### src/rtl/stopwatch_core_if.sv
//------------------------------------------------------------------------------
// Module : stopwatch_core_if
// Brief  : Button-pulse inputs and display outputs of the stopwatch core.
// Rev    : 1.0
//------------------------------------------------------------------------------
`default_nettype none

interface stopwatch_core_if;
    logic       one_pulse;
    logic       ten_pulse;
    logic       pause_pulse;
    logic       clear_pulse;
    logic [7:0] ssd;
    logic       running;

    modport master (
        output one_pulse, ten_pulse, pause_pulse, clear_pulse,
        input  ssd, running
    );

    modport slave (
        input  one_pulse, ten_pulse, pause_pulse, clear_pulse,
        output ssd, running
    );
endinterface

`default_nettype wire

### src/rtl/stopwatch_core.sv
//------------------------------------------------------------------------------
// Module : stopwatch_core
// Brief  : Two-digit BCD seconds counter with run/pause FSM and multiplexed
//          seven-segment output. STOPWATCH_LEADING_BLANK_EN blanks a zero tens.
// Rev    : 1.0
//------------------------------------------------------------------------------
`default_nettype none

module stopwatch_core #(
    parameter int TICK_DIV = 12_000_000,
    parameter int DISP_DIV = 12_000
) (
    input  wire               clk,
    input  wire               rst,
    stopwatch_core_if.slave   bus
);
    localparam int PW = $clog2(TICK_DIV);
    localparam int DW = (DISP_DIV > 1) ? $clog2(DISP_DIV) : 1;
    localparam logic [PW-1:0] c_TICK_LAST = PW'(TICK_DIV - 1);
    localparam logic [DW-1:0] c_DISP_LAST = DW'(DISP_DIV - 1);

    typedef enum logic [1:0] {
        S_IDLE   = 2'd0,
        S_RUN    = 2'd1,
        S_PAUSED = 2'd2
    } state_t;

    state_t        r_state;
    logic [PW-1:0] r_presc;
    logic [3:0]    r_ones;
    logic [3:0]    r_tens;
    logic [DW-1:0] r_dcnt;
    logic          r_sel;
    logic [7:0]    r_ssd;
    logic          r_running;

    logic          w_tick;
    logic          w_preset_ok;
    logic          w_inc_one;
    logic          w_inc_ten;
    logic          w_carry;
    logic [3:0]    w_ones_nxt;
    logic [3:0]    w_tens_sum;
    logic [3:0]    w_tens_nxt;
    state_t        w_state_nxt;
    logic [3:0]    w_disp_digit;
    logic [6:0]    w_disp_seg;

    function automatic logic [6:0] f_seg(input logic [3:0] d);
        case (d)
            4'd0:    f_seg = 7'h3F;
            4'd1:    f_seg = 7'h06;
            4'd2:    f_seg = 7'h5B;
            4'd3:    f_seg = 7'h4F;
            4'd4:    f_seg = 7'h66;
            4'd5:    f_seg = 7'h6D;
            4'd6:    f_seg = 7'h7D;
            4'd7:    f_seg = 7'h07;
            4'd8:    f_seg = 7'h7F;
            4'd9:    f_seg = 7'h6F;
            default: f_seg = 7'h00;
        endcase
    endfunction

    // A ones increment (tick or preset) is applied before the tens preset.
    always_comb begin
        w_tick      = (r_state == S_RUN) && (r_presc == c_TICK_LAST);
        w_preset_ok = (r_state != S_RUN);
        w_inc_one   = w_tick || (w_preset_ok && bus.one_pulse);
        w_inc_ten   = w_preset_ok && bus.ten_pulse;
        w_carry     = 1'b0;
        w_ones_nxt  = r_ones;
        if (w_inc_one) begin
            if (r_ones == 4'd9) begin
                w_ones_nxt = 4'd0;
                w_carry    = 1'b1;
            end else begin
                w_ones_nxt = r_ones + 4'd1;
            end
        end
        w_tens_sum = r_tens + {3'd0, w_carry} + {3'd0, w_inc_ten};
        w_tens_nxt = (w_tens_sum >= 4'd10) ? (w_tens_sum - 4'd10) : w_tens_sum;

        w_state_nxt = r_state;
        if (bus.pause_pulse) begin
            w_state_nxt = (r_state == S_RUN) ? S_PAUSED : S_RUN;
        end
    end

    always_comb begin
        w_disp_digit = r_sel ? r_tens : r_ones;
        w_disp_seg   = f_seg(w_disp_digit);
`ifdef STOPWATCH_LEADING_BLANK_EN
        if (r_sel && (r_tens == 4'd0)) begin
            w_disp_seg = 7'h00;
        end
`endif
    end

    always_ff @(posedge clk) begin
        if (rst) begin
            r_state   <= S_IDLE;
            r_presc   <= '0;
            r_ones    <= 4'd0;
            r_tens    <= 4'd0;
            r_dcnt    <= '0;
            r_sel     <= 1'b0;
            r_ssd     <= 8'h3F;
            r_running <= 1'b0;
        end else begin
            if (r_dcnt == c_DISP_LAST) begin
                r_dcnt <= '0;
                r_sel  <= ~r_sel;
            end else begin
                r_dcnt <= r_dcnt + 1'b1;
            end
            r_ssd <= {r_sel, w_disp_seg};

            if (bus.clear_pulse) begin
                r_state   <= S_IDLE;
                r_presc   <= '0;
                r_ones    <= 4'd0;
                r_tens    <= 4'd0;
                r_running <= 1'b0;
            end else begin
                if (r_state == S_RUN) begin
                    r_presc <= w_tick ? '0 : (r_presc + 1'b1);
                end
                r_ones    <= w_ones_nxt;
                r_tens    <= w_tens_nxt;
                r_state   <= w_state_nxt;
                r_running <= (w_state_nxt == S_RUN);
            end
        end
    end

    assign bus.ssd     = r_ssd;
    assign bus.running = r_running;

endmodule

`default_nettype wire
### src/flat_wrapper.sv
// flat-port wrapper written by rule: the top's interface ports become plain ports
module stopwatch_core_flat 
#(
    parameter int TICK_DIV = 12_000_000,
    parameter int DISP_DIV = 12_000
)
  (clk, rst, bus_one_pulse, bus_ten_pulse, bus_pause_pulse, bus_clear_pulse, bus_ssd, bus_running);
  stopwatch_core_if bus_i ();
  input  wire clk;
  input  wire rst;
  input wire logic [$bits(bus_i.one_pulse)-1:0] bus_one_pulse;
  input wire logic [$bits(bus_i.ten_pulse)-1:0] bus_ten_pulse;
  input wire logic [$bits(bus_i.pause_pulse)-1:0] bus_pause_pulse;
  input wire logic [$bits(bus_i.clear_pulse)-1:0] bus_clear_pulse;
  output wire logic [$bits(bus_i.ssd)-1:0] bus_ssd;
  output wire logic [$bits(bus_i.running)-1:0] bus_running;
  assign bus_i.one_pulse = bus_one_pulse;
  assign bus_i.ten_pulse = bus_ten_pulse;
  assign bus_i.pause_pulse = bus_pause_pulse;
  assign bus_i.clear_pulse = bus_clear_pulse;
  assign bus_ssd = bus_i.ssd;
  assign bus_running = bus_i.running;
  stopwatch_core #(.TICK_DIV(TICK_DIV), .DISP_DIV(DISP_DIV)) u_core (.clk(clk), .rst(rst), .bus(bus_i));
endmodule
### config.mk
export PLATFORM = ihp-sg13g2
export DESIGN_NAME = stopwatch_core_flat
export DESIGN_NICKNAME = d
export VERILOG_FILES = /design/src/rtl/stopwatch_core_if.sv /design/src/rtl/stopwatch_core.sv /design/src/flat_wrapper.sv
export SDC_FILE = /design/constraint.sdc
export NUM_CORES = 1
export LEC_CHECK = 0
export BUFFER_PORTS_ARGS = -buffer_cell sg13g2_buf_2
export CAP_MARGIN = 20
export CORE_MARGIN = 20
export CORE_UTILIZATION = 60
export CTS_BUF_LIST = sg13g2_buf_16
export DETAILED_ROUTE_END_ITERATION = 16
export PLACE_DENSITY = 0.81
export SYNTH_ARGS = -nofsm -noshare
export SYNTH_HDL_FRONTEND = slang
export SYNTH_SLANG_ARGS = --single-unit
### constraint.sdc
create_clock -name clk -period 3.45 [get_ports clk]
set_clock_uncertainty 0.15 [all_clocks]
set_input_delay 0.69 -clock clk [delete_from_list [all_inputs] [get_ports clk]]
set_output_delay 0.69 -clock clk [all_outputs]
set_load 0.02 [all_outputs]
After elaboration in Yosys (flattened, before gate mapping)
Memory sizes are Yosys's and may differ from the RTL's. A register that Yosys moved wholly into a read port is not among the register bits.
Index checks and enable logic that the tools add are counted.
Cells by class
  bitwise gates (word level): 1
  div/mod/pow operators: 0
  multipliers: 0
  equality and inequality tests: 6
  mux-type cells: 8
  reductions and logical operators: 6
  $lt $le $gt $ge: 1
  shift operators: 0
  add/subtract/negate cells: 6
Operators by type and width (number)
  24-bit by 1-bit adder with 24-bit output, second input constant: 1
  24-bit == test, second input constant: 1
  24-bit 2-to-1 mux: 1
  14-bit by 1-bit adder with 14-bit output, second input constant: 1
  14-bit == test, second input constant: 1
  4-bit 2-to-1 mux: 3
  4-bit by 1-bit adder with 4-bit output: 2
  4-bit by 1-bit adder with 4-bit output, second input constant: 1
  2-bit by 1-bit == test with 1-bit output, second input constant: 2
  4-bit == test, second input constant: 1
  4-bit >= comparator, second input constant: 1
  2-bit 2-to-1 mux: 2
  2-bit OR reduction: 2
  4-bit subtractor, second input constant: 1
  1-bit logical AND: 3
  1-bit 2-to-1 mux: 2
  2-bit by 1-bit inequality test with 1-bit output, second input constant: 1
  1-bit logical OR: 1
  1-bit inverter: 1
Storage, ports and cells
  output and inout port bits: 9
  memory bits (writable): 0
  memories: 1
  logic and storage cells: 37
  latch bits: 0
  bits in read-only memories: 112
  register bits after elaboration: 58
Memories
  (name not given): words 16, bits a word 7, read ports 1, clocked after memory_dff 1, wr ports 0, RTL line stopwatch_core.sv:50  | case (d)

Depth between registers and ports, before layout
Gate-level depths: netlist (run 1).
  depth in word-level cells: 8
  depth in mapped cells: 8

Least setup slack after synthesis (run 1)
Ideal clock, no wire load.
  kind: input port to flip-flop
  start: input bus_ten_pulse
  end: register u_core.r_tens[1]
  required time: 3174 ps
  cell stages on the path: 6
  slack: 1798 ps
  data arrival time: 1375 ps
  path buffers: 0
  path through: o21ai_1 > nor4_1 > a21o_1 > a22oi_1 > mux2_1 > a21oi_1
Between the ends
  word-level cells in the longest chain between the ends: 4
RTL lines
  from (decl): RTL line flat_wrapper.sv:12  | input wire logic [$bits(bus_i.ten_pulse)-1:0] bus_ten_pulse;
  1-bit logical AND (*): RTL line stopwatch_core.sv:70  | w_inc_ten = w_preset_ok && bus.ten_pulse;
  4-bit by 1-bit adder with 4-bit output (*): RTL line stopwatch_core.sv:81  | w_tens_sum = r_tens + {3'd0, w_carry} + {3'd0, w_inc_ten};
  4-bit subtractor / 4-bit >= comparator (equally long branches): RTL line stopwatch_core.sv:82  | w_tens_nxt = (w_tens_sum >= 4'd10) ? (w_tens_sum - 4'd10) : w_tens_sum;
  4-bit 2-to-1 mux (*): RTL line stopwatch_core.sv:82
  to (signal assigned): RTL line stopwatch_core.sv:130  | r_tens <= w_tens_nxt;
  to (decl): RTL line stopwatch_core.sv:31  | logic [3:0] r_tens;
Mark *: on every way between the ends. The rest lies on a longest branch, timed or not.
A chain may end at the register's enable or synchronous reset.

Final worst setup path (run 1)
  start: register u_core.r_presc[2]
  end: register u_core.r_ones[3]
Between the ends
  word-level cells in the longest chain between the ends: 3
RTL lines
  from (decl): RTL line stopwatch_core.sv:29  | logic [PW-1:0] r_presc;
  from (signal assigned): RTL line stopwatch_core.sv:127  | r_presc <= w_tick ? '0 : (r_presc + 1'b1);
  24-bit == test: RTL line stopwatch_core.sv:67  | w_tick = (r_state == S_RUN) && (r_presc == c_TICK_LAST);
  1-bit logical AND: RTL line stopwatch_core.sv:67
  1-bit logical OR: RTL line stopwatch_core.sv:69  | w_inc_one = w_tick || (w_preset_ok && bus.one_pulse);
  to (signal assigned): RTL line stopwatch_core.sv:129  | r_ones <= w_ones_nxt;
  to (decl): RTL line stopwatch_core.sv:30  | logic [3:0] r_ones;
No other way between the ends.

==> results of run 1 <==
logic make-up after synthesis:
kind of cell	synth area share (%)
buffers and inverters	3.13
AND/OR/NAND/NOR	24.1
multiplexers	2.38
XOR/XNOR	11.2
AO/OA/AOI/OAI	5.76
flip-flops	53.3
other	0.136
worst reg2reg max path, stage delays in order (launching register included):
cell	delay (ns)
dfrbpq_1	0.22
nand4_1	0.20
nor4_2	0.28
nand4_1	0.29
a21oi_2	0.20
mux2_1	0.20
a21oi_1	0.09
power by group through the flow:
stage / combinational (mW) / sequential, mW / clock [mW]
finish: 0.0394 / 0.916 / 0.958
global route: 0.0448 / 0.916 / 0.997
CTS: 0.0384 / 0.916 / 0.972
detailed placement: 0.0375 / 0.922 / 0
global placement: 0.0366 / 0.922 / 0
floorplan: 0.0262 / 0.922 / 0
flip-flops by register name, indices dropped and copies added, names as in the netlist:
| name | count |
|---|---|
| u_core.bus.running | 1 |
| u_core.bus.ssd | 8 |
| u_core.r_dcnt | 14 |
| u_core.r_ones | 4 |
| u_core.r_presc | 24 |
| u_core.r_sel | 1 |
| u_core.r_state | 2 |
| u_core.r_tens | 4 |
area by class of cell:
cell class,instances,area (um^2)
fillers,340,1820
repair buffers,25,207
multi-input cells,223,2310
clock buffers,17,771
inverters,16,87.1
tie cells,58,421
flip-flops and latches,58,2840
clock inverters,6,32.7
through the flow:
stage	std cells	area [um^2]	hold slack, ns
floorplan	365	5740	0.131
global placement	380	5870	0.153
detailed placement	380	5870	0.160
CTS	403	6670	0.166
global route	403	6670	0.192
finish	403	6670	0.162
cells in the final DEF, fill, tap and decap left out, types with 2 or more instances in the layout:
cell type / synthesis / layout
inv_1: 16 / 22
and3_1: 5 / 5
tiehi: 1 / 58
nor4_1: 8 / 8
buf_2: 0 / 14
dfrbpq_1: 58 / 58
nand4_1: 13 / 13
nand2b_1: 3 / 3
xor2_1: 22 / 22
buf_1: 9 / 11
a21o_1: 5 / 5
buf_16: 0 / 17
nand3_1: 16 / 16
nor2_1: 50 / 50
nand2_1: 21 / 21
and4_1: 3 / 3
xnor2_1: 19 / 19
and2_1: 3 / 3
or4_1: 2 / 2
nor3_1: 4 / 4
mux2_1: 7 / 7
nor2b_1: 6 / 6
or2_1: 7 / 7
o21ai_1: 11 / 11
a21oi_1: 13 / 13
final timing paths:
kind         slack (ns)                           start                            end
max                1.69  u_core.r_presc[2]$_SDFFE_PP0P_  u_core.r_ones[3]$_SDFFE_PP0P_
max reg2reg        1.69  u_core.r_presc[2]$_SDFFE_PP0P_  u_core.r_ones[3]$_SDFFE_PP0P_
min                0.16    u_core.r_state[1]$_SDFF_PP0_   u_core.r_state[1]$_SDFF_PP0_
min reg2reg        0.16    u_core.r_state[1]$_SDFF_PP0_   u_core.r_state[1]$_SDFF_PP0_
routing by layer:
layer / wire [um] / track usage [%] / vias to the layer above
Metal1: - / - / 1219
Metal2: 4650 / 18.3 / 944
Metal3: 2750 / 8.22 / 47
Metal4: 228 / 0.107 / 0
Metal5: 0 / 0 / -
==> impl_metrics.toml, run 1 <==
[status]
run_status = "finished, violations left"
violations = "max-fanout violations"

[die]
ios = 15
die_h_um = 134
die_w_um = 134
n_tap_cell = 0
row_count = 24
start_util_pct = 62.7
fp.dieArea_um2 = 18000
coreArea_um2 = 8490

[cells_and_area]
final_util_pct = 78.6
antenna_cells = 0
area_growth_pct = 25.2
fin_nets = 405
drive_above_1_share_pct = 8.44

[power_and_ir_drop]
power_frac_comb_pct = 2.1
ir_worst_vdd_uv = 2240
p_sw_share_pct = 14.4
power_frac_seq_pct = 47.9
power_leakage_nw = 157
pwr-share-clk_pct = 50.1
p_switching_mw = 0.275
internal-power_mw = 1.64
power.density_nw_per_um2 = 287
finalPower_mw = 1.91

[yosys]
ys_types = 29
avgSynthCellArea_um2 = 17.3
synth_top_cell_by_area = "dfrbpq_1"
netlist_area_um2 = 5330
seq_area_frac_synth_pct = 53.3
yosysMostFrequentCell = "dfrbpq_1"
synthTopCellsByCount = "58 x dfrbpq_1, 50 x nor2_1, 22 x xor2_1, 21 x nand2_1, 19 x xnor2_1"
synthFlopType = "dfrbpq_1"
ys.warnings.count = 2
synthCells = 308
netlist_top_cells_area = "dfrbpq_1 53%, nor2_1 6.8%, xor2_1 6.0%, xnor2_1 5.2%, nand2_1 2.9%"
ys_seq_elements = 58
netlist.area_leader.share_pct = 53.3

[clock_network]
clk_latency_ns = 0.21
cts_tree = "done"
path_clk_slew_ns = 0.02
root_buffer = "buf_16"
cts_setup_buffers = 0
cts_hold_buf = 0
cts.path.max_buffers = 2
cts.repair.resized = 0
clkSinkCount = 58
cts_made_buffers = 17
htree_levels = 4

[timing]
hold_violations = 0
finalCriticalPeriod_ns = 1.76
max_freq_mhz = 569
setup_tns_ns = 0
setup_slack_ns = 1.69
rsz0062_at_grt = "false"
finalSetupViolCount = 0
drv_fanout = 1
worstMarginPinSlew_ns = 0.384
maxSlewViolCount = 0
period_share_pct = 51.0
relSlewSlack_pct = 84.7

[min_path]
hold_path.class = "flop to flop"
hold_depth = 2

[worst_setup_path]
path_buf_inv = 0
cp_num_cells = 6
worst_path_max_delay_cell = "nand4_1"
cp_common_cell = "nand4_1"
crit_fanout = 6
worst_r2r_path_depth = 6
cp_slowest_stage_delay_ns = 0.29
crit_type = "flop to flop"
arrival_ns = 1.68
crit_chain = "nand4_1 -> nor4_2 -> nand4_1 -> a21oi_2 -> mux2_1 -> a21oi_1"
critPathLaunchType = "flop"
required_ns = 3.37
cp_top_family = "simple AND/OR/NAND/NOR gates"
end_kind = "flop"

[drt]
ant_nets = 0
finalWirelength_mm = 7.62
routed_via_density = 5.48
route.detailed.drc = 0
via_count = 2210
drt-pass1-iter-count = 4
wl_per_cell_um = 18.9
dr.first_iter.drc_count = 168

[placement]
dp_hpwl_mm = 5.39
dp_slack_ns = 1.62
portBuffers = 14
place.gp.congestion = 0.462

[global_routing]
grt_max_degree = 17
grt_pass1_vias = 2168
grt_usage_pct = 6.31
antenna_found_initial = 0
grt.overflow.total = 0
grt_pass1_wl_mm = 12.5

[flow_run]
max-cap-violations = 0
(Power assumes the default switching activity.)
==> run 2: changes to the inputs <==
==> constraint.sdc (replaced) <==
create_clock -name clk -period 1.7 [get_ports clk]
set_clock_uncertainty 0.15 [all_clocks]
set_input_delay 0.34 -clock clk [delete_from_list [all_inputs] [get_ports clk]]
set_output_delay 0.34 -clock clk [all_outputs]
set_load 0.02 [all_outputs]
==> run 2 against run 1 <==
Compared with the run above: the run still ends with max-fanout violations unresolved; fmax rose by 10%; sequential power rose by 100%; setup slack worse by 1.6 ns; critical path depth unchanged; critical endpoint unchanged; via count down 1.7%; non-clock buffer count is 4 higher; register-to-register slack lost 1.6 ns; first-iteration DRC count decreased by 13%; highest routed layer unchanged; hold slack worse by 0.016 ns; combinational power is 97% higher; die area did not move; final cell count rose by 0.99%.
==> impl_metrics.toml, run 2 (synthesized netlist as in run 1, its figures left out) <==
[placement]
place.gp.congestion = 0.461
post_dp_cell_area_um2 = 5900
portBuffers = 14
dp_hpwl_mm = 5.46

[worst_setup_path]
timing.rr.start = "u_core.r_presc[2]$_SDFFE_PP0P_"
required_ns = 1.64
end_kind = "flop"
r2r_slack_ns = 0.11
worst_r2r_path_depth = 6
worstReg2RegEnd = "u_core.r_ones[3]$_SDFFE_PP0P_"
cp_slowest_stage_delay_ns = 0.25
worst_path_max_delay_cell = "nand4_1"
crit_chain = "nand4_1 -> nor4_2 -> nand4_1 -> a21oi_2 -> mux2_1 -> a21oi_1"
arrival_ns = 1.53
cp_common_cell = "nand4_1"
critPathLaunchType = "flop"
cp_top_family = "simple AND/OR/NAND/NOR gates"
path_buf_inv = 0
crit_fanout = 6
crit_type = "flop to flop"

[global_routing]
antenna_found_initial = 0
grt_pass1_wl_mm = 12.7
grt.overflow.total = 0
grt_usage_pct = 6.36
grt_max_degree = 17
grt_pass1_vias = 2206

[timing]
finalSetupViolCount = 0
max_freq_mhz = 627
maxSlewViolCount = 0
relSlewSlack_pct = 87.6
finalCriticalPeriod_ns = 1.59
hold_violations = 0
setup_tns_ns = 0
drv_fanout = 1
worstMarginPinSlew_ns = 0.311
rsz0062_at_grt = "false"
period_share_pct = 93.8
whs_ns = 0.145

[power_and_ir_drop]
p_sw_share_pct = 14.5
ir_worst_vdd_uv = 9380
pwr-share-clk_pct = 50.2
power_leakage_nw = 155
power_frac_seq_pct = 47.8
internal-power_mw = 3.32
power.density_nw_per_um2 = 579
p_switching_mw = 0.563
power_frac_comb_pct = 2.0
finalPower_mw = 3.89

[drt]
wl_per_cell_um = 18.5
ant_nets = 0
wl_metal4_um = 106
metal2_length_mm = 4.57
routed_via_density = 5.34
dr.first_iter.drc_count = 147
route.detailed.drc = 0
wl_metal3_mm = 2.83
finalWirelength_mm = 7.51
via_count = 2172
drt-pass1-iter-count = 4

[cells_and_area]
fin_nets = 409
largest_register = "u_core.r_presc"
antenna_cells = 0
largest_reg_flops = 24
area_growth_pct = 26.0
drive_above_1_share_pct = 8.60
layout_common_cells = "58 x dfrbpq_1, 58 x tiehi, 50 x nor2_1"
final_area_um2 = 6710

[clock_network]
cts.path.max_buffers = 2
cts_made_buffers = 17
cts_tree = "done"
clkSinkCount = 58
root_buffer = "buf_16"
clk_latency_ns = 0.21
htree_levels = 4
path_clk_slew_ns = 0.02
cts_setup_buffers = 0

[die]
ios = 15
fp.dieArea_um2 = 18000
coreArea_um2 = 8490
die_h_um = 134
start_util_pct = 62.7
die_w_um = 134
n_tap_cell = 0
row_count = 24

[min_path]
hold_path.class = "input port to flop"
hold_start = "rst"
hold_depth = 2
hold_end = "u_core.r_sel$_SDFFE_PP0P_"

[status]
violations = "max-fanout violations"
run_status = "finished, violations left"

[flow_run]
max-cap-violations = 0
[run 2: cell count changes in the layout (fill, tap and decap cells not counted)]
cell / delta
buf_1: +4
nor4_1: -1
nor4_2: +1
[run 2: power groups by stage]
stage / logic, mW / clock network [mW] / registers [mW]
floorplan: 0.0531 / 0 / 1.87
global placement: 0.0746 / 0 / 1.87
detailed placement: 0.0755 / 0 / 1.87
CTS: 0.0763 / 1.97 / 1.86
global route: 0.0894 / 2.02 / 1.86
finish: 0.0775 / 1.95 / 1.86
[run 2: area by class of cell]
cell class | count | area (um^2)
flip-flops and latches | 58 | 2840
multi-input cells | 223 | 2320
fillers | 335 | 1780
clock buffers | 17 | 771
tie cells | 58 | 421
repair buffers | 29 | 236
inverters | 16 | 87.1
clock inverters | 6 | 32.7
[run 2: per-stage QoR]
stage | util [%] | instances | worst slack, ns
after floorplan | - | 365 | 0.210
after global placement | 69.4 | 384 | 0.183
after detailed placement | 69.4 | 384 | 0.0854
after CTS | 78.9 | 407 | 0.0596
after global routing | 79.0 | 407 | 0.00684
final | 79.0 | 407 | 0.106
[run 2: layer usage]
| metal | global-route usage [%] | vias to the layer above | part of all wire, % |
|---|---|---|---|
| Metal5 | 0 | - | 0 |
| Metal1 | - | 1221 | - |
| Metal4 | 0 | 0 | 1.4 |
| Metal3 | 8.52 | 25 | 38 |
| Metal2 | 18.2 | 926 | 61 |
[run 2: worst max-delay path by stage]
stage	startpoint	end	slack, ns	cells past startpoint
floorplan	u_core.r_presc[3]$_SDFFE_PP0P_	u_core.r_ones[3]$_SDFFE_PP0P_	0.21	6
global placement	u_core.r_presc[3]$_SDFFE_PP0P_	u_core.r_presc[18]$_SDFFE_PP0P_	0.18	6
detailed placement	u_core.r_presc[2]$_SDFFE_PP0P_	u_core.r_presc[15]$_SDFFE_PP0P_	0.09	6
CTS	u_core.r_presc[2]$_SDFFE_PP0P_	u_core.r_presc[15]$_SDFFE_PP0P_	0.06	6
global route	u_core.r_presc[2]$_SDFFE_PP0P_	u_core.r_presc[17]$_SDFFE_PP0P_	0.007	6
finish	u_core.r_presc[2]$_SDFFE_PP0P_	u_core.r_ones[3]$_SDFFE_PP0P_	0.11	6
[run 2: worst register-to-register path, stage by stage (launching register included)]
cell      delay [ns]
dfrbpq_1        0.22
nand4_1         0.21
nor4_2          0.20
nand4_1         0.25
a21oi_2         0.18
mux2_1          0.20
a21oi_1         0.07
[run 2: repair_timing]
item,4_1_cts,5_1_grt
setup endpoints to repair,0,9
hold buffers,0,0
resized for setup,0,1
==> run 3: changes to the inputs <==
--- a/config.mk
+++ b/config.mk
@@ -7,7 +7,7 @@
 export LEC_CHECK = 0
 export BUFFER_PORTS_ARGS = -buffer_cell sg13g2_buf_2
 export CAP_MARGIN = 20
-export CORE_MARGIN = 20
+export CORE_MARGIN = 18
 export CORE_UTILIZATION = 60
 export CTS_BUF_LIST = sg13g2_buf_16
 export DETAILED_ROUTE_END_ITERATION = 16
==> run 3 against run 2 <==
Compared with the run above: the run still ends with max-fanout violations unresolved; critical path depth is 1 higher; setup slack better by 0.0019 ns; utilization is 0.13 points higher; hold slack better by 0.010 ns; critical path type unchanged; largest cell class unchanged; largest power group unchanged; highest routed layer unchanged.
==> impl_metrics.toml, run 3 (synthesized netlist as in run 1, its figures left out) <==
[status]
run_status = "finished, violations left"
violations = "max-fanout violations"

[drt]
ant_nets = 0
wl_metal4_um = 346
via_count = 2222
wl_per_cell_um = 18.9
metal2_length_mm = 4.57
routed_via_density = 5.45
dr.first_iter.drc_count = 163
drt-pass1-iter-count = 4
wl_metal3_mm = 2.77
finalWirelength_mm = 7.69
route.detailed.drc = 0

[clock_network]
cts_made_buffers = 17
clk_latency_ns = 0.21
root_buffer = "buf_16"
htree_levels = 4
cts.path.max_buffers = 2
cts_tree = "done"
cts_hold_buf = 0
clkSinkCount = 58
path_clk_slew_ns = 0.02

[timing]
worstMarginPinSlew_ns = 0.332
relSlewSlack_pct = 86.8
finalSetupViolCount = 0
drv_fanout = 1
max_freq_mhz = 628
finalCriticalPeriod_ns = 1.59
period_share_pct = 93.6
hold_violations = 0
rsz0062_at_grt = "false"
maxSlewViolCount = 0
setup_tns_ns = 0

[min_path]
hold_path.class = "input port to flop"

[power_and_ir_drop]
power_leakage_nw = 157
ir_worst_vdd_uv = 4670
power.density_nw_per_um2 = 578
finalPower_mw = 3.89

[die]
coreArea_um2 = 8490
ios = 15
die_h_um = 130
fp.dieArea_um2 = 17000
n_tap_cell = 0
die_w_um = 130
start_util_pct = 62.7
row_count = 24

[cells_and_area]
layout_common_cells = "58 x dfrbpq_1, 58 x tiehi, 50 x nor2_1"
drive_above_1_share_pct = 9.07
antenna_cells = 0
fin_nets = 410
area_growth_pct = 26.2
largest_reg_flops = 24
largest_register = "u_core.r_presc"

[worst_setup_path]
required_ns = 1.63
end_kind = "flop"
arrival_ns = 1.52
cp_common_cell = "nand4_1"
critPathLaunchType = "flop"
cp_slowest_stage_delay_ns = 0.22
crit_chain = "nand4_1 -> nor4_2 -> nand4_1 -> buf_2 -> a21oi_2 -> mux2_1 -> a21oi_1"
worst_path_max_delay_cell = "dfrbpq_1"
path_buf_inv = 1
cp_top_family = "simple AND/OR/NAND/NOR gates"
crit_type = "flop to flop"
crit_fanout = 6

[global_routing]
antenna_found_initial = 0
grt_max_degree = 17
grt_usage_pct = 6.76
grt_pass1_wl_mm = 12.7
grt.overflow.total = 0
grt_pass1_vias = 2175

[placement]
portBuffers = 14
dp_hpwl_mm = 5.41
place.gp.congestion = 0.449

[flow_run]
max-cap-violations = 0
## run 3: power by group
group | total (mW) | switching [mW] | internal [mW]
Combinational | 0.0792 | 0.0536 | 0.0256
Clock | 1.95 | 0.502 | 1.45
Sequential | 1.86 | 0.00842 | 1.85
## run 3: what timing repair did
item,in CTS,in global routing
gates resized for setup,0,1
setup buffers,0,2
endpoints found under the setup margin,0,6
## run 3: path summary, 6_finish.rpt
check,start,endpoint,slack (ns),cells past startpoint
setup / recovery,u_core.r_presc[2]$_SDFFE_PP0P_,u_core.r_ones[3]$_SDFFE_PP0P_,0.11,7
hold / removal,rst,u_core.bus.ssd[7]$_SDFF_PP0_,0.16,2
setup reg to reg,u_core.r_presc[2]$_SDFFE_PP0P_,u_core.r_ones[3]$_SDFFE_PP0P_,0.11,7
hold reg to reg,u_core.r_state[1]$_SDFF_PP0_,u_core.r_state[1]$_SDFF_PP0_,0.16,2
## run 3: final cells by class
class | count | area, um^2
clock buffer | 17 | 771
clock inverter | 6 | 32.7
fill | 334 | 1770
inverter | 16 | 87.1
multi-input combinational | 223 | 2320
sequential | 58 | 2840
tie | 58 | 421
timing repair buffer | 30 | 247
## run 3: metrics by stage
stage                     util [%]  area (um^2)  worst slack, ns  hold WS, ns  instances
final                         79.2         6720            0.108        0.156        408
after global routing          79.2         6720          0.00458        0.158        408
after CTS                     78.8         6700           0.0562        0.142        406
after detailed placement      69.4         5890            0.125        0.156        383
after global placement        69.4         5890            0.172        0.155        383
after floorplan                  -         5740            0.210        0.131        365
## run 3: layer usage
metal	vias up	track usage (%)	part of all wire, %
Metal1	1216	-	-
Metal2	948	19.3	59
Metal4	0	0.275	4.5
Metal5	-	0	0
Metal3	58	8.93	36
## run 3: worst register-to-register path, delay by kind of cell (launching register included)
family,cells,stage delay (ns)
mux,1,0.21
compound gates,2,0.22
buf+inv,1,0.12
simple gates,3,0.54
flops,1,0.22
